[src/rtl/phys_reg_allocator.sv]
// Circular free list of physical register indices for rename checkout / ROB checkin.
// Optional ALLOC_CHECK_EN adds an is_free bitmap that rejects double frees.
module phys_reg_allocator #(
  parameter  int NUM_PREG = 32,
  parameter  int NUM_AREG = 16,
  localparam int PW       = $clog2(NUM_PREG),
  localparam int CAP      = NUM_PREG - NUM_AREG,
  localparam int CW       = $clog2(CAP + 1)
) (
  input  logic          clk,
  input  logic          n_rst,
  input  logic          checkout,
  output logic [PW-1:0] out,
  output logic          avail,
  input  logic          checkin,
  input  logic [PW-1:0] in,
  output logic [CW-1:0] free_count,
  output logic          underflow_err,
  output logic          overflow_err,
  output logic          double_free
);

  localparam int HW = (CAP > 1) ? $clog2(CAP) : 1;
  localparam logic [CW-1:0] CAP_C = CW'(CAP);

  logic [PW-1:0] entry_r [CAP];
  logic [HW-1:0] head_r;
  logic [HW-1:0] tail_r;
  logic [CW-1:0] count_r;
  logic [CW-1:0] count_nxt_s;
  logic          underflow_r;
  logic          overflow_r;
  logic          avail_s;
  logic          co_acc_s;
  logic          ci_space_s;
  logic          ci_dup_s;
  logic          ci_acc_s;

  // CAP need not be a power of two, so wrap by explicit compare
  function automatic logic [HW-1:0] wrap_inc(input logic [HW-1:0] p);
    if (p == HW'(CAP - 1)) begin
      return {HW{1'b0}};
    end else begin
      return p + HW'(1);
    end
  endfunction

`ifdef ALLOC_CHECK_EN
  logic [NUM_PREG-1:0] is_free_r;
  logic                dfree_r;

  // Duplicate return: index already free and not being handed out this cycle
  always_comb begin
    ci_dup_s = 1'b0;
    if (is_free_r[in] && !(co_acc_s && (out == in))) begin
      ci_dup_s = 1'b1;
    end else begin
      ci_dup_s = 1'b0;
    end
  end

  // Ownership bitmap and sticky double-free flag; checkin set wins over checkout clear
  always_ff @(posedge clk or negedge n_rst) begin
    if (!n_rst) begin
      for (int i = 0; i < NUM_PREG; i++) begin
        is_free_r[i] <= (i >= NUM_AREG);
      end
      dfree_r <= 1'b0;
    end else begin
      if (co_acc_s) is_free_r[out] <= 1'b0;
      if (ci_acc_s) is_free_r[in] <= 1'b1;
      dfree_r <= dfree_r | (checkin & ci_dup_s);
    end
  end

  assign double_free = dfree_r;
`else
  assign ci_dup_s    = 1'b0;
  assign double_free = 1'b0;
`endif

  assign avail_s = (count_r != {CW{1'b0}});

  // Acceptance: a same-cycle checkout frees a slot for a checkin into a full list
  always_comb begin
    co_acc_s   = checkout & avail_s;
    ci_space_s = (count_r != CAP_C) | co_acc_s;
    ci_acc_s   = checkin & ci_space_s & ~ci_dup_s;
  end

  // Occupancy update
  always_comb begin
    count_nxt_s = count_r;
    case ({co_acc_s, ci_acc_s})
      2'b10:   count_nxt_s = count_r - CW'(1);
      2'b01:   count_nxt_s = count_r + CW'(1);
      default: count_nxt_s = count_r;
    endcase
  end

  // Storage, pointers, count and sticky error flags
  always_ff @(posedge clk or negedge n_rst) begin
    if (!n_rst) begin
      for (int i = 0; i < CAP; i++) begin
        entry_r[i] <= PW'(NUM_AREG + i);
      end
      head_r      <= {HW{1'b0}};
      tail_r      <= {HW{1'b0}};
      count_r     <= CAP_C;
      underflow_r <= 1'b0;
      overflow_r  <= 1'b0;
    end else begin
      if (ci_acc_s) begin
        entry_r[tail_r] <= in;
        tail_r          <= wrap_inc(tail_r);
      end
      if (co_acc_s) head_r <= wrap_inc(head_r);
      count_r     <= count_nxt_s;
      underflow_r <= underflow_r | (checkout & ~avail_s);
      overflow_r  <= overflow_r | (checkin & ~ci_space_s);
    end
  end

  assign out           = entry_r[head_r];
  assign avail         = avail_s;
  assign free_count    = count_r;
  assign underflow_err = underflow_r;
  assign overflow_err  = overflow_r;

endmodule

[config.mk]
export PLATFORM = asap7
export DESIGN_NAME = phys_reg_allocator
export DESIGN_NICKNAME = d
export VERILOG_FILES = /design/src/rtl/phys_reg_allocator.sv
export SDC_FILE = /design/constraint.sdc
export NUM_CORES = 1
export LEC_CHECK = 0
export ABC_AREA = 0
export BUFFER_PORTS_ARGS = -buffer_cell BUFx2_ASAP7_75t_R
export CAP_MARGIN = 15
export CORE_ASPECT_RATIO = 0.5
export CORE_MARGIN = 1
export CORE_UTILIZATION = 28
export CORNER = BC
export CTS_CLUSTER_SIZE = 30
export DETAILED_ROUTE_END_ITERATION = 12
export GPL_ROUTABILITY_DRIVEN = 0
export GPL_TIMING_DRIVEN = 1
export PLACE_DENSITY = 0.55
export RECOVER_POWER = 100
export SLEW_MARGIN = 20
export SYNTH_ARGS = -nofsm -noshare
export SYNTH_HDL_FRONTEND = slang
export SYNTH_SLANG_ARGS = --single-unit
[constraint.sdc]
# times in ps, capacitances in fF
create_clock -name clk -period 653 [get_ports clk]
set_input_delay 65.3 -clock clk [delete_from_list [all_inputs] [get_ports clk]]
set_output_delay 65.3 -clock clk [all_outputs]
set_load 1 [all_outputs]
=== Word-level counts from Yosys, hierarchy flattened ===
Cells that the tools add are included.
Widths: inputs -> output; s select.

* Multiplexer cells: 9
* Reduce and logical (&&, ||, !) cells: 3
* Bitwise gates (word level): 11
* Magnitude comparators: 3
* Equality and inequality tests: 5
* Add/subtract/negate cells: 4

{| class="wikitable"
|+ Operators by type and width
! kind !! number
|-
| $bwmux 80 || 1
|-
| $bmux 5 s4 || 1
|-
| $demux 5 s4 || 1
|-
| $mux 5 || 3
|-
| $ge 5x5->1 const B || 2
|-
| $not 4->5 || 2
|-
| $pmux 5 s2 || 1
|-
| $add 4x1->4 const B || 2
|-
| $eq 4x4->1 const B || 2
|-
| $mux 4 || 2
|-
| $add 5x1->5 const B || 1
|-
| $lt 5x1->1 const B || 1
|-
| $ne 5x5->1 const B || 1
|-
| $reduce_bool 5->1 || 1
|-
| $sub 5x1->5 const B || 1
|-
| $and 1x1->1 || 4
|-
| $or 1x1->1 || 3
|-
| $eq 2x1->1 const B || 1
|-
| $eq 2x2->1 const B || 1
|-
| $not 1->1 || 2
|-
| $reduce_bool 2->1 || 1
|-
| $logic_and 1x1->1 || 1
|}

* Input port bits: 9
* Bits in registers: 95
* Word-level logic and storage cells: 56
* Output and inout bits: 14

=== Depth between registers and ports, before layout ===
Gate-level depths: netlist of run 1.

* Depth in word-level cells: 6
* Mapped depth: 11
* Gate-level depth less buffers: 10

=== Least setup slack after synthesis of run 1 ===
Ideal clock, no wire load.

* Path kind: reg-to-reg
* Start: register count_r[0], in the netlist free_count[0]
* End: register count_r[3], in the netlist free_count[3]
* Stages on the path, launching flop included: 11
* Period minus slack after synthesis: 294.0 ps
* Buffers on the path: 0
* Library setup time: 14.7 ps
* Setup slack: 359.0 ps
* Required time: 638.3 ps
* Arrival: 279.4 ps
* Path through: DFFASRHQNx1 AND4x2 AOI21x1 NAND2x2 INVx1 FAx1 FAx1 INVx1 OR3x1 AND4x1 XNOR2x2

* Cells in the longest elaborated chain, start to end: 6
* Elaborated cells between the ends (all ways): 11
* Those cells by class: add/sub: 2; eq/ne: 3; mux: 1; bitwise: 3; reduce/logical: 2

{| class="wikitable"
|+ Ends and longest elaborated chain
! what !! line !! RTL
|-
| start: declaration || 29 || <nowiki>logic [CW-1:0] count_r;</nowiki>
|-
| start signal: assignment || 118 || <nowiki>count_r <= count_nxt_s;</nowiki>
|-
| $reduce_bool 5->1 || 82 || <nowiki>assign avail_s = (count_r != {CW{1'b0}});</nowiki>
|-
| $and 1x1->1 || 86 || <nowiki>co_acc_s = checkout & avail_s;</nowiki>
|-
| $or 1x1->1 || 87 || <nowiki>ci_space_s = (count_r != CAP_C) | co_acc_s;</nowiki>
|-
| $and 1x1->1 || 88 || <nowiki>ci_acc_s = checkin & ci_space_s & ~ci_dup_s;</nowiki>
|-
| $eq 2x1->1 / $eq 2x2->1 (equally long branches) || 94 || <nowiki>case ({co_acc_s, ci_acc_s})</nowiki>
|-
| $pmux 5 s2 / $reduce_bool 2->1 (equally long branches) || - ||
|}

Several ways; a longest one is shown, not always the timed one.
A chain may end at the register's enable or synchronous reset.

=== Worst setup path after layout of run 1 ===
* Start: register head_r[0]
* End: output port out[4]

* Cells in the longest elaborated chain, start to end: 4

{| class="wikitable"
|+ Ends and longest elaborated chain
! what !! line !! RTL
|-
| start: declaration || 27 || <nowiki>logic [HW-1:0] head_r;</nowiki>
|-
| start signal: assignment || 107 || <nowiki>head_r <= {HW{1'b0}};</nowiki>
|-
| start signal: assignment || 117 || <nowiki>if (co_acc_s) head_r <= wrap_inc(head_r);</nowiki>
|-
| $not 4->5 (implied by the code) || 124 || <nowiki>assign out = entry_r[head_r];</nowiki>
|-
| $bmux 5 s4 || 124 ||
|-
| $mux 5 (implied by the code) (2 in a row) || 124 ||
|-
| end: declaration || 13 || <nowiki>output logic [PW-1:0] out,</nowiki>
|}

Every way passes these cells. The select of a mux whose other input is x is not followed.

==> out/metrics.yaml, run 1 <==
worst_setup_path:
  cpMaxStageDelayCell: "DFFASRHQNx1"
  crit_type: "flop to output pin"
  cp_top_family: "buffers and inverters"
  path_buf_inv: 2
  r2r_slack_ps: 324
  required_ps: 588
  endpoint: "out[4]"
  worst-r2r-cell-count: 10
  rr_startpoint: "free_count[0]"
  worstSetupEndpointType: "output pin"
  cp_max_fo: 35
  crit_cells: 5
  cp_data_arrival_time_ps: 408
  critPathLaunchType: "flop"
  max_stage_delay_ps: 116
  critPathLaunch: "head_r[0]"
  reg2reg_to: "free_count[3]"
  crit_chain: "INVx1 -> OA211x2 -> OR4x1 -> AO222x2 -> BUFx2"
synthesis:
  synthTopCellsByArea: "DFFASRHQNx1 (47%), NAND2x1 (7.5%), NOR2x1 (5.9%)"
  avgSynthCellArea_sq_um: 0.146
  synth_seq_cells: 95
  synth_top_area_share_pct: 47.5
  synthDistinctLibCells: 38
  synth_area_leader_cell: "DFFASRHQNx1"
  ys_seq_area_share_pct: 47.5
  yosysWarningCount: 1
  synthArstFlopShare_pct: 100
  ys.flop_type: "DFFASRHQNx1"
  mappedNetlistArea_sq_um: 75.9
  syn-instance-count: 519
cts:
  tritoncts: "built"
  ctsHtreeMaxLevel: 3
  numCtsBuffers: 9
  cts_setup_buffers: 0
  cts.sinks: 95
  clock-root-buffer: "BUFx8"
  clk_path_buf_depth: 2
  clock_latency_ps: 43
  clkTransAtPathRegs_ps: 15
  postCtsResizedCells: 0
  ctsHoldBuffers: 0
timing:
  tightestPinTransition_ps: 211
  slew_headroom_pct: 34.0
  timing_hold_violations_final: 0
  fin_crit_ps: 473
  setup_tns_ps: 0
  clock_skew_ps: 3.03
  fmax_mhz: 2110
  setup_viol: 0
  rsz0062_at_grt: "false"
  drv_slew: 0
  setup_ws_ps: 180
  post-route-period-util_pct: 72.5
routing:
  dr_wl_m4_um: 126
  drt_wl_total_um: 1640
  drt_pass1_iterations: 3
  via_per_inst: 7.27
  wl_m2_um: 735
  vias: 5084
  drc: 0
  ant_nets: 0
  route.m3.wl_um: 752
  avgRoutedWirePerCell_um: 2.35
  first_iter_violations: 119
power_and_ir_drop:
  p_leak_nw: 39.1
  ir_drop_uv: 2620
  power_density_nw_per_um2: 14900
run_status:
  outcome: "finished clean"
die:
  initial_core_util_pct: 28.8
  die_x_um: 25.3
  core_area_sq_um: 263
  fp.dieH_um: 13.6
  rows: 42
  die_area_sq_um: 345
  io_pins: 23
place:
  dpl.hpwl_um: 1150
  place_ws_ps: 303
  numPortBuffers: 21
cells_and_area:
  drive_gt1_share_pct: 24.1
  layout_common_cells: "DFFASRHQNx1 (95), TIEHIx1 (95), NAND2x1 (66)"
  final_nets: 621
  areaGrowthSynthToFinish_pct: 8.51
  diodes: 0
global_routing:
  grt_pass1_wl_um: 2490
  overflow: 0
  grt_usage_pct: 5.93
  grt_pass1_vias: 4384
  grt_max_degree: 56
worst_hold_path:
  hold_class: "flop to flop"
job:
  cap_violations: 0
-- Yosys cell counts (3+ instances only) --
| cell type | n |
|---|---|
| XNOR2x2 | 7 |
| OA21x2 | 28 |
| BUFx3 | 4 |
| AO21x2 | 15 |
| OR5x1 | 5 |
| AND5x1 | 3 |
| AND5x2 | 5 |
| AO22x1 | 4 |
| BUFx2 | 25 |
| AOI21x1 | 7 |
| BUFx4f | 4 |
| AO222x2 | 3 |
| DFFASRHQNx1 | 95 |
| INVx1 | 45 |
| BUFx6f | 3 |
| AO21x1 | 49 |
| NAND2x1 | 65 |
| OR4x1 | 6 |
| AND2x2 | 24 |
| AND4x1 | 4 |
| NOR2x1 | 51 |
| OA211x2 | 27 |
| OAI21x1 | 11 |
| OR3x1 | 9 |
| AND4x2 | 3 |
-- per-layer routing --
metal	GRT usage (%)	part of all wire, %
M7	0	0
M6	0	0
M5	1.26	1.6
M3	10.8	46
M2	15.3	45
M4	1.60	7.7
-- worst register-to-register path: cells and delay by family, from the launching register on --
kind,cells,stage delay [ps]
and+or+nand+nor,4,118
adders and majority gates,2,60
DFF,1,56
AOI/OAI and AO/OA,1,31
buffers and inverters,2,30
xor gates and xnor gates,1,22
-- registers in the layout (all words and copies together), names as in the netlist --
signal and cells:
entry_r 80, free_count 5, head_r 4, tail_r 4
overflow_err 1, underflow_err 1
-- kinds of logic (layout without fill, tap and decap cells) --
kind of cell / Yosys count / after routing / share of synthesized area (%)
AND/OR/NAND/NOR: 183 / 183 / 23.3
AO/OA/AOI/OAI: 145 / 145 / 19.9
flip-flops: 95 / 95 / 47.5
buffers and inverters: 84 / 86 / 7.03
XOR/XNOR: 8 / 8 / 1.71
adder cells (fa/ha/maj): 2 / 2 / 0.538
other: 2 / 96 / 0.115
-- per-stage QoR --
step           hold slack (ps)  instances  power [mW]  util [%]  cell area, sq um
2_1_floorplan             36.0        613       0.997         -              80.0
4_1_cts                   38.7        699        1.24      31.7              83.4
5_1_grt                   39.3        699        1.28      31.3              82.3
6_report                  38.2        699        1.23      31.3              82.3
3_5_place_dp              38.5        683        1.08      30.8              81.0
3_3_place_gp              38.2        683        1.07      30.8              81.0
-- cell type report --
class	instances	area [sq um]
Fill cell	1246	181
Tap cell	84	2.45
Clock buffer	12	2.06
Tie cell	96	4.20
Timing Repair Buffer	22	1.60
Sequential cell	95	36.0
Inverter	48	2.22
Multi-Input combinational cell	338	33.5
Clock inverter	4	0.335
-- worst min path at each step --
stage / startpoint / end / slack (ps) / cells after the start
floorplan: entry_r[6] / entry_r[6] / 36 / 1
global placement: entry_r[28] / entry_r[28] / 38 / 1
detailed placement: entry_r[28] / entry_r[28] / 38 / 1
CTS: entry_r[28] / entry_r[28] / 39 / 1
global route: entry_r[28] / entry_r[28] / 39 / 1
finish: entry_r[28] / entry_r[28] / 38 / 1
-- where the power goes --
group / internal (mW) / total [mW] / switching (mW) / leakage, nW
sequential: 0.390 / 0.524 / 0.134 / 11.4
combinational: 0.314 / 0.542 / 0.228 / 25.7
clock: 0.0850 / 0.165 / 0.0799 / 2.04
No activity file was read; power rests on OpenSTA's default activity.
==> inputs of run 2 (changes only) <==
- clock period: 653 -> 460 ps (I/O delays scaled with it)
==> out/metrics.yaml, run 2 (same netlist as run 1, synthesis figures left out) <==
global_routing:
  grt_usage_pct: 5.75
  grt_pass1_wl_um: 2440
  grt_max_degree: 48
  overflow: 0
  grt_pass1_vias: 4355
die:
  rows: 42
  die_x_um: 25.3
  initial_core_util_pct: 28.8
  fp.dieH_um: 13.6
  core_area_sq_um: 263
  die_area_sq_um: 345
  io_pins: 23
worst_hold_path:
  hold_class: "input port to async pin"
power_and_ir_drop:
  p_sw_mw: 0.632
  sequentialPowerShare_pct: 40.9
  ir_drop_uv: 4720
  p_leak_nw: 39.2
  power_density_nw_per_um2: 20900
  pwr-share-clk_pct: 13.3
  switching_share_pct: 36.4
  intPower_mw: 1.10
  combPwrFrac_pct: 45.8
timing:
  setup_viol: 0
  drv_slew: 0
  setup_ws_ps: 102
  slew_headroom_pct: 36.1
  clock_skew_ps: 2.76
  rsz0062_at_grt: "false"
  timing_hold_violations_final: 0
  tightestPinTransition_ps: 205
  post-route-period-util_pct: 77.7
  fmax_mhz: 2800
  fin_crit_ps: 358
  setup_tns_ps: 0
cts:
  clk_path_buf_depth: 2
  clock-root-buffer: "BUFx8"
  postCtsResizedCells: 0
  cts_setup_buffers: 0
  clkTransAtPathRegs_ps: 16
  ctsHtreeMaxLevel: 3
  cts.sinks: 95
  clock_latency_ps: 44
  numCtsBuffers: 9
  ctsHoldBuffers: 0
  tritoncts: "built"
worst_setup_path:
  worstSetupEndpointType: "output pin"
  crit_type: "flop to output pin"
  cp_max_fo: 15
  cpMaxStageDelayCell: "DFFASRHQNx1"
  required_ps: 414
  max_stage_delay_ps: 84
  cp_data_arrival_time_ps: 312
  crit_chain: "INVx1 -> AND2x2 -> OA211x2 -> OR4x1 -> AO222x2 -> BUFx2"
  critPathLaunchType: "flop"
place:
  dpl.hpwl_um: 1090
  placed_cell_area_sq_um: 81.3
  numPortBuffers: 21
  place_ws_ps: 150
  dp.cells: 686
cells_and_area:
  drive_gt1_share_pct: 24.4
  final_util_pct: 31.5
  diodes: 0
  fin_cells: 702
  areaGrowthSynthToFinish_pct: 9.36
  largest_reg_flops: 80
  layout_common_cells: "DFFASRHQNx1 (95), TIEHIx1 (95), NAND2x1 (66)"
  fin_area_sq_um: 83.0
  regMostFlops: "entry_r"
  final_nets: 624
routing:
  vias: 5004
  first_iter_violations: 135
  drt_pass1_iterations: 4
  drt_wl_total_um: 1580
  ant_nets: 0
  via_per_inst: 7.13
  avgRoutedWirePerCell_um: 2.25
  drc: 0
job:
  cap_violations: 0
run_status:
  outcome: "finished clean"
[run 2: changes by cell type in the layout (fill, tap and decap cells not counted), sizes merged]
cell,change
BUF,+2
CKINVDC,+2
INV,-1
[run 2: through the flow]
stage | hold slack [ps] | total power, mW
2_1_floorplan | 20.2 | 1.41
3_3_place_gp | 37.6 | 1.52
3_5_place_dp | 37.5 | 1.52
4_1_cts | 17.2 | 1.75
5_1_grt | 17.0 | 1.80
6_report | 15.8 | 1.74
[run 2: final cells by class]
cell class                 count  area (sq um)
clock buffer                  11          1.88
clock inverter                 5         0.875
fill                        1211           180
inverter                      48          2.25
multi-input combinational    338          33.5
sequential                    95          36.0
tap                           84          2.45
tie                           96          4.20
timing repair buffer          25          1.85
[run 2: worst max-delay path, delay by kind of cell, from the launching register on]
kind            cells  cell delay [ps]
flops               1               84
simple gates        2               61
buf+inv             2               61
compound gates      2               59
[run 2: per-layer routing]
metal  global-route usage (%)  wire length [um]  vias up
M1                          -                 -     1826
M2                       14.3               705     2927
M3                       10.9               735      219
M4                       1.56               109       32
M5                       1.30                29        0
M6                          0                 0        0
M7                          0                 0        -
[run 2: power groups by stage]
stage	registers, mW	clock network (mW)	logic (mW)
2_1_floorplan	0.677	0	0.738
3_3_place_gp	0.722	0	0.798
5_1_grt	0.721	0.245	0.836
6_report	0.710	0.231	0.795
3_5_place_dp	0.722	0	0.800
4_1_cts	0.715	0.237	0.803
[run 2: path summary, 6_finish.rpt]
check	slack, ps	end	from	cells after the start
hold / removal	16	free_count[0]	n_rst	1
max in group asynchronous	271	entry_r[50]	n_rst	2
setup reg to reg	135	free_count[3]	free_count[0]	10
setup / recovery	102	out[3]	head_r[1]	6
hold reg to reg	37	entry_r[6]	entry_r[6]	1
min in group clk	23	underflow_err	checkout	2
